$ cat src/rtl/mem_arbiter_if.sv
// mem_arbiter_if: fetch port, data port and single-port RAM signals of the memory arbiter.
interface mem_arbiter_if;
    logic        f_req;
    logic [8:0]  f_addr;
    logic        f_done;
    logic [31:0] f_rdata;
    logic        d_req;
    logic        d_we;
    logic [8:0]  d_addr;
    logic [31:0] d_wdata;
    logic        d_done;
    logic [31:0] d_rdata;
    logic [8:0]  mem_addr;
    logic [31:0] mem_wdata;
    logic        mem_read;
    logic        mem_write;
    logic [31:0] mem_rdata;
    logic        busy;

    modport slave (
        input  f_req, f_addr, d_req, d_we, d_addr, d_wdata, mem_rdata,
        output f_done, f_rdata, d_done, d_rdata, mem_addr, mem_wdata, mem_read, mem_write, busy
    );

    modport master (
        output f_req, f_addr, d_req, d_we, d_addr, d_wdata, mem_rdata,
        input  f_done, f_rdata, d_done, d_rdata, mem_addr, mem_wdata, mem_read, mem_write, busy
    );
endinterface

$ cat src/rtl/mem_arbiter.sv
// mem_arbiter: shares one RAM between a fetch and a data port, IDLE -> ACC -> RESP per access.
// Fixed data priority by default; define MEM_ARB_RR_EN for round-robin on collisions.
module mem_arbiter (
    input  logic          clk,
    input  logic          clr,
    mem_arbiter_if.slave  bus
);
    typedef enum logic [1:0] {IDLE, ACC_F, ACC_D, RESP} state_t;

    state_t      state, state_nx;
    logic        grant, pick_d, gnt_d, we_q;
    logic [8:0]  addr_q;
    logic [31:0] wdata_q, f_rdata_q, d_rdata_q;

`ifdef MEM_ARB_RR_EN
    logic rr_ptr;
    assign pick_d = bus.d_req && (!bus.f_req || rr_ptr);
    always_ff @(posedge clk or negedge clr)
        if (!clr)
            rr_ptr <= 1'b0;
        else if (grant)
            rr_ptr <= !pick_d;
`else
    assign pick_d = bus.d_req;
`endif

    assign grant = (state == IDLE) && (bus.f_req || bus.d_req);

    always_comb begin
        state_nx = state;
        state_nx = (state == IDLE) ? (pick_d ? ACC_D : bus.f_req ? ACC_F : IDLE)
                 : (state == RESP) ? IDLE : RESP;
    end

    always_ff @(posedge clk or negedge clr)
        if (!clr) begin
            state     <= IDLE;
            gnt_d     <= 1'b0;
            we_q      <= 1'b0;
            addr_q    <= '0;
            wdata_q   <= '0;
            f_rdata_q <= '0;
            d_rdata_q <= '0;
        end else begin
            state <= state_nx;
            if (grant) begin
                gnt_d  <= pick_d;
                addr_q <= pick_d ? bus.d_addr : bus.f_addr;
                we_q   <= pick_d && bus.d_we;
                if (pick_d)
                    wdata_q <= bus.d_wdata;
            end
            if (state == ACC_F)
                f_rdata_q <= bus.mem_rdata;
            if (state == ACC_D && !we_q)
                d_rdata_q <= bus.mem_rdata;
        end

    // strobes decode from state so an async reset kills them within the same cycle
    assign bus.mem_read  = (state == ACC_F) || (state == ACC_D && !we_q);
    assign bus.mem_write = (state == ACC_D) && we_q;
    assign bus.mem_addr  = addr_q;
    assign bus.mem_wdata = wdata_q;
    assign bus.f_rdata   = f_rdata_q;
    assign bus.d_rdata   = d_rdata_q;
    assign bus.f_done    = (state == RESP) && !gnt_d;
    assign bus.d_done    = (state == RESP) && gnt_d;
    assign bus.busy      = (state != IDLE);
endmodule

$ cat src/flat_wrapper.sv
// flat-port wrapper written by rule: the top's interface ports become plain ports
module mem_arbiter_flat 
  (clk, clr, bus_f_req, bus_f_addr, bus_d_req, bus_d_we, bus_d_addr, bus_d_wdata, bus_mem_rdata, bus_f_done, bus_f_rdata, bus_d_done, bus_d_rdata, bus_mem_addr, bus_mem_wdata, bus_mem_read, bus_mem_write, bus_busy);
  mem_arbiter_if bus_i ();
  input  logic clk;
  input  logic clr;
  input wire logic [$bits(bus_i.f_req)-1:0] bus_f_req;
  input wire logic [$bits(bus_i.f_addr)-1:0] bus_f_addr;
  input wire logic [$bits(bus_i.d_req)-1:0] bus_d_req;
  input wire logic [$bits(bus_i.d_we)-1:0] bus_d_we;
  input wire logic [$bits(bus_i.d_addr)-1:0] bus_d_addr;
  input wire logic [$bits(bus_i.d_wdata)-1:0] bus_d_wdata;
  input wire logic [$bits(bus_i.mem_rdata)-1:0] bus_mem_rdata;
  output wire logic [$bits(bus_i.f_done)-1:0] bus_f_done;
  output wire logic [$bits(bus_i.f_rdata)-1:0] bus_f_rdata;
  output wire logic [$bits(bus_i.d_done)-1:0] bus_d_done;
  output wire logic [$bits(bus_i.d_rdata)-1:0] bus_d_rdata;
  output wire logic [$bits(bus_i.mem_addr)-1:0] bus_mem_addr;
  output wire logic [$bits(bus_i.mem_wdata)-1:0] bus_mem_wdata;
  output wire logic [$bits(bus_i.mem_read)-1:0] bus_mem_read;
  output wire logic [$bits(bus_i.mem_write)-1:0] bus_mem_write;
  output wire logic [$bits(bus_i.busy)-1:0] bus_busy;
  assign bus_i.f_req = bus_f_req;
  assign bus_i.f_addr = bus_f_addr;
  assign bus_i.d_req = bus_d_req;
  assign bus_i.d_we = bus_d_we;
  assign bus_i.d_addr = bus_d_addr;
  assign bus_i.d_wdata = bus_d_wdata;
  assign bus_i.mem_rdata = bus_mem_rdata;
  assign bus_f_done = bus_i.f_done;
  assign bus_f_rdata = bus_i.f_rdata;
  assign bus_d_done = bus_i.d_done;
  assign bus_d_rdata = bus_i.d_rdata;
  assign bus_mem_addr = bus_i.mem_addr;
  assign bus_mem_wdata = bus_i.mem_wdata;
  assign bus_mem_read = bus_i.mem_read;
  assign bus_mem_write = bus_i.mem_write;
  assign bus_busy = bus_i.busy;
  mem_arbiter u_core (.clk(clk), .clr(clr), .bus(bus_i));
endmodule
$ cat config.mk
export PLATFORM = asap7
export DESIGN_NAME = mem_arbiter_flat
export DESIGN_NICKNAME = d
export VERILOG_FILES = /design/src/rtl/mem_arbiter_if.sv /design/src/rtl/mem_arbiter.sv /design/src/flat_wrapper.sv
export SDC_FILE = /design/constraint.sdc
export NUM_CORES = 1
export LEC_CHECK = 0
export BUFFER_PORTS_ARGS = -buffer_cell BUFx3_ASAP7_75t_R
export CAP_MARGIN = 20
export CELL_PAD_IN_SITES_DETAIL_PLACEMENT = 0
export CELL_PAD_IN_SITES_GLOBAL_PLACEMENT = 2
export CORE_MARGIN = 1
export CORE_UTILIZATION = 33
export CORNER = TC
export CTS_BUF_LIST = BUFx2_ASAP7_75t_R
export DETAILED_ROUTE_END_ITERATION = 6
export GPL_ROUTABILITY_DRIVEN = 1
export PLACE_DENSITY_LB_ADDON = 0.1
export SYNTH_ARGS = -nofsm -noshare
export SYNTH_HDL_FRONTEND = slang
export SYNTH_SLANG_ARGS = --single-unit
$ cat constraint.sdc
# times in ps, capacitances in fF
create_clock -name clk -period 250 [get_ports clk]
set_clock_uncertainty 5 [all_clocks]
set_input_delay 50 -clock clk [delete_from_list [all_inputs] [get_ports clk]]
set_output_delay 50 -clock clk [all_outputs]
set_load 5 [all_outputs]
# Yosys cells after proc, flatten, opt, wreduce, memory -nomap -nowiden
# Index checks and enable logic that the tools add are counted.
# Widths: inputs -> output; s select.
[word_totals] regBits=109 inputBits=87 output_inout_bits=110
[op_classes] eq_ne=3 mux=5 reduce_logical=13
[op_table] operator="$mux 9" count=1
[op_table] operator="$logic_and 1x1->1" count=6
[op_table] operator="$mux 2" count=3
[op_table] operator="$eq 2x2->1 const B" count=2
[op_table] operator="$eq 2x1->1 const B" count=1
[op_table] operator="$logic_not 1->1" count=2
[op_table] operator="$logic_not 2->1" count=1
[op_table] operator="$logic_or 1x1->1" count=2
[op_table] operator="$reduce_and 2->1" count=1
[op_table] operator="$reduce_bool 2->1" count=1
[op_table] operator="$mux 1" count=1

# Depth between registers and ports, before layout
# Gate-level depths: netlist (run 1).
[logic_depth] ltp_word=3 ltp_mapped=5 ltp_nobuf=4

# Worst setup path before layout (run 1)
# No wires, ideal clock.
[synth_path] kind="reg-to-output" from="register u_core.state[1]" to="output bus_mem_read" arrival_ps=196.9 required_time_ps=195.0 setup_slack_ps=-1.9 path_stages_with_launch=5 cell_sequence="DFFASRHQNx1 BUFx6f OR3x2 BUFx6f NAND2x1"
[synth_between] elab_chain_cells=3 word_cells_on_any_way=4
[synth_lines] element="start, declared" line="mem_arbiter.sv:10" text="state_t state, state_nx;"
[synth_lines] element="start signal, assigned" line="mem_arbiter.sv:45" text="state <= state_nx;"
[synth_lines] element="$eq 2x2->1" line="mem_arbiter.sv:60" text="assign bus.mem_read = (state == ACC_F) || (state == ACC_D && !we_q);"
[synth_lines] element="$logic_and 1x1->1" line="mem_arbiter.sv:60"
[synth_lines] element="$logic_or 1x1->1 (*)" line="mem_arbiter.sv:60"
[synth_lines] element="end, declared" line="flat_wrapper.sv:20" text="output wire logic [$bits(bus_i.mem_read)-1:0] bus_mem_read;"
# Mark *: on every way between the ends. The rest lies on a longest branch, timed or not.

# Worst setup path after layout (run 1)
[layout_path] from="register u_core.state[0]" to="output bus_busy"
[layout_between] elab_chain_cells=1
[layout_lines] element="$reduce_bool 2->1" line="mem_arbiter.sv:68" text="assign bus.busy = (state != IDLE);"
[layout_lines] element="end, declared" line="flat_wrapper.sv:22" text="output wire logic [$bits(bus_i.busy)-1:0] bus_busy;"
# Every way passes these cells.

==> results by group, run 1 <==
Outcome
  – Status: finished, violations left
  – Violated checks: negative setup slack

Logic synthesis
  – Syn_area_per_cell: approximately 0.14 sq um
  – YS warnings: 1
  – Post-Synthesis Cells: between 400 and 500
  – Post-Syn Area: about 72 sq um
  – Sequential area share after synthesis: 0.576
  – Synth async-reset ratio: 1.00
  – Unique cell type count in the Yosys netlist: 22
  – Top_reg_cell synth: DFFASRHQNx1
  – #FFs+latches synth: 109

Timing
  – Worst slew pin tran: between 100 and 150 ps
  – Final Max Tran Viols: 0
  – Unrepaired setup endpoints after global routing: true
  – Period minus WS final: ~310 ps
  – Rel. slew slack: 0.582
  – Fin Hold WS: between 10 and 15 ps
  – Fin worst setup slack: -55.9 ps
  – Fmax: around 3300 MHz
  – Final Hold Fails: 0
  – Setup_tns: -285 ps
  – Final Cycle Share: 1.22
  – Final setup viols: 27

Cells and area
  – Share of layout cells above drive strength 1: 0.435
  – Layout Area Growth over Synthesis: 55.4%
  – Multi-input logic area: about 22 sq um
  – Register Area: 41.3 sq um
  – Final net count: approximately 1100
  – Diode count: 0
  – Fillers: approximately 1200

Critical path
  – Type of element capturing the critical path: output port
  – Crit Path Max Fanout: 3
  – CP max stage delay: between 80 and 90 ps
  – Worst setup SP type: flop
  – Worst path cell trace: BUFx3 > BUFx6f > AND2x4 > INVx3 > BUFx6f
  – CP dominant cell by count: BUFx6f
  – Data arrival, critical path: between 200 and 300 ps
  – Slowest cell on the critical path: DFFASRHQNx1
  – Worst path required time: just under 200 ps
  – Critical path class: reg2out

Routing
  – Wirelength, routed: a little under 2 mm
  – TritonRoute pass-1 iters: 4
  – Number of nets with antenna violations after routing: 0
  – Vias per cell: about 5.9
  – DRC: 0
  – DR vias: between 6000 and 7000
  – Routed wire per std cell: ~1.8 microns
  – Initial DRC count: 80

Clocking
  – TritonCTS clock tree: built
  – CTS Buf Count: 9
  – Worst-skew pair later-pin latency: between 70 and 80 ps
  – CTS Sinks: 109
  – Reg clk slew, reported paths: roughly 52 ps
  – Htree depth: 3
  – Clock Tree Root: BUFx2
  – Max Root-Sink Buffers: 2

Floorplanning
  – Core ar.: 214 sq um
  – Initial Util: 0.335
  – Chip width: approximately 17 microns
  – I/O pins: between 150 and 200
  – Rows: 54
  – Die area: between 200 and 300 sq um
  – Chip height: between 15 and 20 microns

Worst hold path
  – Min-delay worst type: in2reg

Run
  – Max Cap Viol: 0

Global route
  – Largest net degree at the start of global routing: 56
  – GRT Total Usage: 0.0825
  – Vias in the first global route: around 6000
  – First-pass GRT wire length: 2.99 mm
  – Total gr overflow: 0

Pwr
  – Worst vdd ir: ~0.0080 V
  – Power per cell area: 29100 nW/um^2
  – Pleak: between 0.08 and 0.09 uW

Place
  – Number of port buffers: a little under 200
  – DP Worst Slack: around 0.66 ps
  – Dpl hpwl: approximately 1.3 mm
  – Routability cong.: roughly 0.54
-- stage by stage --
| stage | total power (uW) | cells | util | instance area (sq um) |
|---|---|---|---|---|
| after global placement | 2800 | 900 | 0.448 | 95.9 |
| after global routing | 3360 | 1083 | 0.520 | 111 |
| final | 3240 | 1083 | 0.520 | 111 |
| after floorplan | 2260 | 607 | - | 76.5 |
| after CTS | 3100 | 1045 | 0.500 | 107 |
| after detailed placement | 2810 | 900 | 0.448 | 95.9 |
-- kinds of logic (layout without fill, tap and decap cells) --
family                 Yosys count  after routing  synth area share
AOI/OAI and AO/OA              120            120             0.156
buffers and inverters          153            521             0.118
DFF                            109            109             0.576
other                            1            109          0.000610
and+or+nand+nor                116            116             0.149
-- Yosys cell counts, types with 2 or more instances --
cell type    count  area [sq um]
INVx1          121          5.29
DFFASRHQNx1    109          41.3
AO21x1          96          8.40
AND3x1          35          3.06
AND4x1          32          3.27
NOR2x1          32          2.80
BUFx2           21          1.53
AOI21x1         11          1.28
NAND2x1         11         0.962
OA211x2         10          1.17
BUFx6f           6         0.875
BUFx3            3         0.262
BUFx12f          2         0.525
OR2x2            2         0.175
-- final timing paths --
kind / startpoint / endpoint / slack, ps / cells after the start
worst max-delay path: u_core.state[0]$_DFF_PN0_ / bus_busy / -56 / 5
worst min-delay path: bus_mem_rdata[19] / u_core.bus.f_rdata[19]$_DFFE_PN0P_ / 12 / 4
worst max register to register: u_core.state[1]$_DFF_PN0_ / u_core.bus.f_rdata[29]$_DFFE_PN0P_ / -3 / 5
worst min register to register: u_core.bus.mem_addr[8]$_DFFE_PN0P_ / u_core.bus.mem_addr[8]$_DFFE_PN0P_ / 51 / 1
max in group asynchronous: clr / u_core.bus.d_rdata[23]$_DFFE_PN0P_ / 158 / 5
min in group asynchronous: clr / u_core.bus.mem_wdata[7]$_DFFE_PN0P_ / 19 / 5
-- critical path, delay by kind of cell (launching register included) --
| family | cells | cell delay (ps) |
|---|---|---|
| buffers and inverters | 4 | 77 |
| DFF | 1 | 82 |
| and+or+nand+nor | 1 | 20 |
-- flip-flops by register name, summed over array words and instances, names as in the netlist --
register and cells:
u_core.state 2, u_core.bus.f_rdata 32, u_core.bus.d_rdata 32, u_core.we_q 1, u_core.bus.mem_addr 9, u_core.bus.mem_wdata 32
u_core.gnt_d 1
-- layout by cell type, fill, tap and decap left out, drive strengths merged --
cell,n
OA21,1
AND3,35
OR2,2
AND2,2
BUF,394
DFFASRHQN,109
AO21,96
TIEHI,109
AND4,32
NAND2,11
INV,127
OR3,2
OA211,10
AO32,1
OAI21,1
NOR2,32
AOI21,11
-- cell type report --
type / count / area share
flip-flops and latches: 109 / 0.371
repair buffers: 385 / 0.301
multi-input cells: 236 / 0.199
inverters: 121 / 0.0487
tie cells: 109 / 0.0428
well taps: 108 / 0.0283
clock buffers: 9 / 0.00589
clock inverters: 6 / 0.00366
-- where the power goes --
group          switching [uW]  total, uW  internal (uW)
Clock                     169        214           45.0
Combinational            1120       2050            930
Sequential                113        982            869
Total                    1400       3240           1840
-- layer usage --
metal  wire (microns)  GRT usage  share of wire  up-vias
M7                  0          0              0        -
M3                939      0.164           0.48      386
M4                167     0.0280          0.085      112
M1                  -          -              -     2413
M6                  0          0              0        0
M5                104     0.0324          0.053        0
M2                762      0.182           0.39     3499
-- repair_timing --
item,in CTS,in global routing
pin swaps,3,3
resized for setup,18,22
setup endpoints to repair,36,120
hold endpoints to repair,216,1
setup buffers,9,35
hold buffers,121,1
cloned,0,3
Power figures use the tool's default switching activity.
==> run 2, diff against run 1 <==
--- a/config.mk
+++ b/config.mk
@@ -5,12 +5,13 @@
 export SDC_FILE = /design/constraint.sdc
 export NUM_CORES = 1
 export LEC_CHECK = 0
-export BUFFER_PORTS_ARGS = -buffer_cell BUFx3_ASAP7_75t_R
+export ABC_AREA = 1
+export BUFFER_PORTS_ARGS = -buffer_cell BUFx2_ASAP7_75t_R
 export CAP_MARGIN = 20
 export CELL_PAD_IN_SITES_DETAIL_PLACEMENT = 0
 export CELL_PAD_IN_SITES_GLOBAL_PLACEMENT = 2
 export CORE_MARGIN = 1
-export CORE_UTILIZATION = 33
+export CORE_UTILIZATION = 35
 export CORNER = TC
 export CTS_BUF_LIST = BUFx2_ASAP7_75t_R
 export DETAILED_ROUTE_END_ITERATION = 6
==> constraint.sdc (replaced) <==
# times in ps, capacitances in fF
create_clock -name clk -period 250 [get_ports clk]
set_clock_uncertainty 5 [all_clocks]
set_input_delay 50 -clock clk [delete_from_list [all_inputs] [get_ports clk]]
set_output_delay 50 -clock clk [all_outputs]
set_load 10 [all_outputs]
==> results by group, run 2 <==
Outcome
  – Status: finished, violations left
  – Violated checks: negative setup slack

Pwr
  – Pleak: about 0.11 uW
  – Power per cell area: around 33000 nW/um^2
  – Worst vdd ir: 0.0114 V

Clocking
  – Max Root-Sink Buffers: 2
  – Clock Tree Root: BUFx2
  – TritonCTS clock tree: built
  – CTS Sinks: ~110
  – Htree depth: 3
  – CTS Buf Count: 9
  – Reg clk slew, reported paths: 53 ps
  – Worst-skew pair later-pin latency: a little over 70 ps

Cells and area
  – Post-route insts no fill: ~1300
  – Fillers: 1294
  – Share of layout cells above drive strength 1: 0.518
  – Multi-input logic area: 32.4 sq um
  – Final net count: approximately 1300
  – Final core utilization: 0.595
  – Register Area: between 40 and 50 sq um
  – Diode count: 0
  – Most frequent cells in the layout: 260 x BUFx2, 121 x BUFx6f, 121 x BUFx3
  – Most common cell after layout, fill and taps aside: BUFx2
  – Layout Area Growth over Synthesis: 66.2%

Critical path
  – Worst setup SP type: flop
  – Type of element capturing the critical path: output port
  – Slowest cell on the critical path: DFFASRHQNx1
  – CP dominant cell by count: BUFx6f
  – Critical path class: reg2out
  – Crit Path Max Fanout: 3
  – CP max stage delay: approximately 73 ps
  – Worst path required time: approximately 200 ps
  – Data arrival, critical path: between 200 and 250 ps
  – Worst path cell trace: BUFx3 > BUFx6f > NAND2x2 > BUFx6f
  – R2R cell count: 8

Logic synthesis
  – Post-synth top area cell: DFFASRHQNx1
  – Largest family of logic cells by synthesized area: compound AO/OA/AOI/OAI gates
  – Unique cell type count in the Yosys netlist: 17
  – Adder-cell share of the synthesized area: 0
  – Post-Synthesis Cells: around 590
  – Post-synth top area share: 0.496
  – #FFs+latches synth: between 100 and 150
  – YS warnings: 1
  – Most frequent cell after synthesis: INVx1
  – Sequential area share after synthesis: 0.496
  – Post-synthesis compound-gate area fraction: 0.210
  – Top post-synthesis cells by area: DFFASRHQNx1 50%, OAI21x1 17%, INVx1 8.0%
  – Syn_area_per_cell: approximately 0.14 sq um
  – Synth cell count leaders: 153 x INVx1, 118 x OAI21x1, 109 x DFFASRHQNx1
  – Post-Syn Area: about 83 sq um
  – Synth async-reset ratio: 1.00
  – Simple-gate portion of the synthesized area: 0.174
  – Top_reg_cell synth: DFFASRHQNx1
  – XOR/XNOR share of the synthesized area: 0.00192

Routing
  – DR vias: approximately 7000
  – Vias per cell: approximately 5.5
  – Initial DRC count: 54
  – Wirelength, routed: approximately 2.1 mm
  – Routed wire per std cell: about 1.6 microns
  – Number of nets with antenna violations after routing: 0
  – TritonRoute pass-1 iters: 2
  – DRC: 0

Place
  – DP Worst Slack: 15.6 ps
  – Routability cong.: roughly 0.53
  – Dpl hpwl: 1.45 mm
  – Number of port buffers: about 200
  – Dpl cells: slightly below 1000

Worst hold path
  – Worst Hold Path Cells: 4
  – Min-delay worst type: in2reg

Floorplanning
  – Chip width: roughly 17 microns
  – Core ar.: between 200 and 250 sq um
  – Die area: between 300 and 400 sq um
  – Rows: 56
  – I/O pins: 197
  – Initial Util: 0.358
  – Chip height: 17.4 microns

Run
  – Max Cap Viol: 0

Timing
  – Final Max Tran Viols: 0
  – Fin worst setup slack: -41.0 ps
  – Final setup viols: 21
  – Final Cycle Share: 1.16
  – Rel. slew slack: 0.624
  – Period minus WS final: 291 ps
  – Worst slew pin tran: roughly 120 ps
  – Unrepaired setup endpoints after global routing: true
  – Final Hold Fails: 0
  – Fmax: about 3400 MHz

Global route
  – GRT Total Usage: 0.0839
  – Largest net degree at the start of global routing: 39
  – Vias in the first global route: between 7000 and 8000
  – Total gr overflow: 0
  – First-pass GRT wire length: 3.34 mm
run 2: path summary, 6_finish.rpt:
check / slack [ps] / from / end
worst max-delay path: -41 / u_core.state[1]$_DFF_PN0_ / bus_busy
worst min-delay path: 7 / bus_mem_rdata[26] / u_core.bus.d_rdata[26]$_DFFE_PN0P_
worst max register to register: -5 / u_core.state[1]$_DFF_PN0_ / u_core.bus.mem_wdata[4]$_DFFE_PN0P_
worst min register to register: 52 / u_core.bus.f_rdata[1]$_DFFE_PN0P_ / u_core.bus.f_rdata[1]$_DFFE_PN0P_
max in group asynchronous: 169 / clr / u_core.bus.mem_wdata[4]$_DFFE_PN0P_
min in group asynchronous: 12 / clr / u_core.bus.d_rdata[26]$_DFFE_PN0P_
run 2: cells by family (layout without fill, tap and decap cells):
family                    Yosys count  count (layout)
AOI/OAI and AO/OA                 150             150
xor gates and xnor gates            1               1
buffers and inverters             189             668
DFF                               109             109
other                               1             109
and+or+nand+nor                   137             137
run 2: critical path, delay by kind of cell (launching register included):
kind | cells | cell delay, ps
flops | 1 | 73
buf+inv | 3 | 73
simple gates | 1 | 14
run 2: timing repair:
| action | in CTS | in global routing |
|---|---|---|
| setup buffers | 34 | 78 |
| gates resized for setup | 316 | 111 |
| endpoints found under the setup margin | 110 | 152 |
| hold buffers | 153 | 11 |
| cloned | 0 | 2 |
| pin swaps | 3 | 5 |
| endpoints found under the hold margin | 116 | 11 |
run 2: final cells by class:
| class | count | area share |
|---|---|---|
| tie cells | 109 | 0.0344 |
| clock buffers | 11 | 0.00579 |
| flip-flops and latches | 109 | 0.298 |
| well taps | 112 | 0.0236 |
| inverters | 155 | 0.0575 |
| repair buffers | 497 | 0.344 |
| multi-input cells | 288 | 0.234 |
| clock inverters | 5 | 0.00316 |
run 2: through the flow:
step                      power (uW)  cell area, sq um  hold WS [ps]  setup TNS, ps
after CTS                       4210               128         0.217           -334
after detailed placement        3450               106          44.3              0
after global routing            4700               139         0.174           -804
after global placement          3430               106          44.2              0
final                           4560               139          6.56           -202
after floorplan                 3000              88.4          23.8          -12.9
run 2: where the power goes:
part           switching [uW]  leakage, uW  internal (uW)
combinational            2000       0.0886           1310
sequential                138       0.0191            880
clock                     177      0.00126           55.0
run 2: metal layers:
metal,track usage,vias to the layer above,wire (microns)
M7,0,-,0
M2,0.173,3765,760
M1,-,2813,-
M5,0.0286,0,90
M3,0.179,348,1080
M4,0.0274,111,159
M6,0,0,0
==> run 3, diff against run 2 <==
--- a/config.mk
+++ b/config.mk
@@ -5,13 +5,13 @@
 export SDC_FILE = /design/constraint.sdc
 export NUM_CORES = 1
 export LEC_CHECK = 0
-export ABC_AREA = 1
+export ABC_AREA = 0
 export BUFFER_PORTS_ARGS = -buffer_cell BUFx2_ASAP7_75t_R
 export CAP_MARGIN = 20
 export CELL_PAD_IN_SITES_DETAIL_PLACEMENT = 0
 export CELL_PAD_IN_SITES_GLOBAL_PLACEMENT = 2
 export CORE_MARGIN = 1
-export CORE_UTILIZATION = 35
+export CORE_UTILIZATION = 33
 export CORNER = TC
 export CTS_BUF_LIST = BUFx2_ASAP7_75t_R
 export DETAILED_ROUTE_END_ITERATION = 6
==> results by group, run 3 (synthesized netlist as in run 1, its figures left out) <==
Outcome
  – Status: finished, violations left
  – Violated checks: negative setup slack

Clocking
  – CTS Buf Count: 9
  – Worst-skew pair later-pin latency: 72 ps
  – Max Root-Sink Buffers: 2
  – TritonCTS clock tree: built
  – Clock Tree Root: BUFx2
  – Reg clk slew, reported paths: 54 ps
  – CTS Sinks: 109
  – Htree depth: 3

Global route
  – First-pass GRT wire length: 3.02 mm
  – Vias in the first global route: 6188
  – GRT Total Usage: 0.0833
  – Largest net degree at the start of global routing: 40
  – Total gr overflow: 0

Pwr
  – Worst vdd ir: between 0.009 and 0.01 V
  – Pleak: around 0.094 uW
  – Power per cell area: 34700 nW/um^2

Routing
  – Routed wire per std cell: 1.75 microns
  – M3 wire length: around 930 microns
  – TritonRoute pass-1 iters: 3
  – M4 WL post-DR: between 150 and 200 microns
  – M2 Wirelength: around 750 microns
  – Vias per cell: ~5.7
  – DR vias: 6300
  – DRC: 0
  – Wirelength, routed: roughly 1.9 mm
  – Number of nets with antenna violations after routing: 0
  – Initial DRC count: 155

Floorplanning
  – Core ar.: approximately 210 sq um
  – Chip height: roughly 17 microns
  – Die area: ~280 sq um
  – I/O pins: between 150 and 200
  – Rows: 54
  – Initial Util: 0.335
  – Chip width: between 15 and 20 microns

Timing
  – Period minus WS final: roughly 310 ps
  – Rel. slew slack: 0.685
  – Fmax: 3210 MHz
  – Final Max Tran Viols: 0
  – Final Hold Fails: 0
  – Final setup viols: 5
  – Worst slew pin tran: 101 ps
  – Fin Hold WS: between 10 and 15 ps
  – Unrepaired setup endpoints after global routing: true
  – Final Cycle Share: 1.25
  – Fin worst setup slack: -61.3 ps

Critical path
  – CP max stage delay: between 80 and 90 ps
  – Top cell family by delay on the critical path: flip-flops
  – Worst path required time: between 150 and 200 ps
  – CP dominant cell by count: BUFx6f
  – Slowest cell on the critical path: DFFASRHQNx1
  – Type of element capturing the critical path: output port
  – Worst setup SP type: flop
  – R2R setup slack: 6 ps
  – Worst path cell trace: BUFx6f > OR3x1 > INVx2 > BUFx6f
  – Crit Path Max Fanout: 5
  – Critical path buffers and inverters: 3
  – Data arrival, critical path: about 260 ps
  – Critical path class: reg2out

Cells and area
  – Final net count: between 1000 and 1500
  – Share of layout cells above drive strength 1: 0.502
  – Layout Area Growth over Synthesis: 65.3%
  – Diode count: 0
  – Most frequent cells in the layout: 217 x BUFx2, 121 x BUFx6f, 109 x DFFASRHQNx1, 109 x TIEHIx1, 96 x AO21x1
  – Most common cell after layout, fill and taps aside: BUFx2

Place
  – DP Worst Slack: 4.29 ps
  – Number of port buffers: about 200
  – Dpl hpwl: roughly 1.4 mm
  – Routability cong.: 0.552

Worst hold path
  – Min-delay worst type: in2reg

Run
  – Max Cap Viol: 0
## run 3: cell count changes in the layout (fill, tap and decap cells not counted), sizes merged, moves of 21 or more
cell,delta
OAI21,-117
AO21,+96
BUF,-90
NAND2,-47
AND3,+33
INV,-33
AND4,+32
NAND3,-32
AOI21,-21
## run 3: worst register-to-register path, stage delays in order (launching register included)
cell and delay [ps]:
DFFASRHQNx1 89, BUFx6f 30, OA211x2 46, OA211x2 45, AOI21x1 13
## run 3: final timing paths
check	from	end	depth (start not counted)
worst max register to register	u_core.state[1]$_DFF_PN0_	u_core.bus.mem_addr[8]$_DFFE_PN0P_	4
min in group asynchronous	clr	u_core.bus.mem_wdata[7]$_DFFE_PN0P_	5
worst min-delay path	bus_mem_rdata[22]	u_core.bus.f_rdata[22]$_DFFE_PN0P_	4
worst max-delay path	u_core.state[1]$_DFF_PN0_	bus_d_done	4
worst min register to register	u_core.bus.mem_addr[3]$_DFFE_PN0P_	u_core.bus.mem_addr[3]$_DFFE_PN0P_	2
max in group asynchronous	clr	u_core.bus.mem_wdata[15]$_DFFE_PN0P_	5
## run 3: final cells by class
cell class,instances,area (sq um)
inverter,121,6.17
tap,108,3.15
sequential,109,41.3
fill,1166,95.6
clock buffer,10,0.729
timing repair buffer,408,40.0
clock inverter,6,0.467
tie,109,4.77
multi-input combinational,236,22.0
## run 3: per-layer routing
metal / up-vias / part of all wire / track usage
M5: 0 / 0.042 / 0.0279
M2: 3380 / 0.39 / 0.184
M6: 0 / 0 / 0
M3: 352 / 0.48 / 0.166
M4: 108 / 0.089 / 0.0309
M7: - / 0 / 0
M1: 2460 / - / -
## run 3: stage by stage
stage	cell area, sq um	util	TNS [ps]	std cells	total power (uW)
after floorplan	76.5	-	-26.4	607	2760
after global placement	93.9	0.439	0	909	3200
after detailed placement	93.9	0.439	0	909	3210
after CTS	110	0.515	-297	1084	3760
after global routing	119	0.554	-612	1107	4230
final	119	0.554	-259	1107	4110
## run 3: repair_timing
| action | in CTS | in global routing |
|---|---|---|
| hold endpoints to repair | 214 | 5 |
| pin swaps | 3 | 0 |
| endpoints found under the setup margin | 125 | 153 |
| gates resized for setup | 156 | 240 |
| setup buffers | 40 | 20 |
| hold buffers | 119 | 3 |
## run 3: power breakdown
group | switching [uW] | internal, uW
registers | 138 | 869
clock network | 175 | 51.2
logic | 1670 | 1210
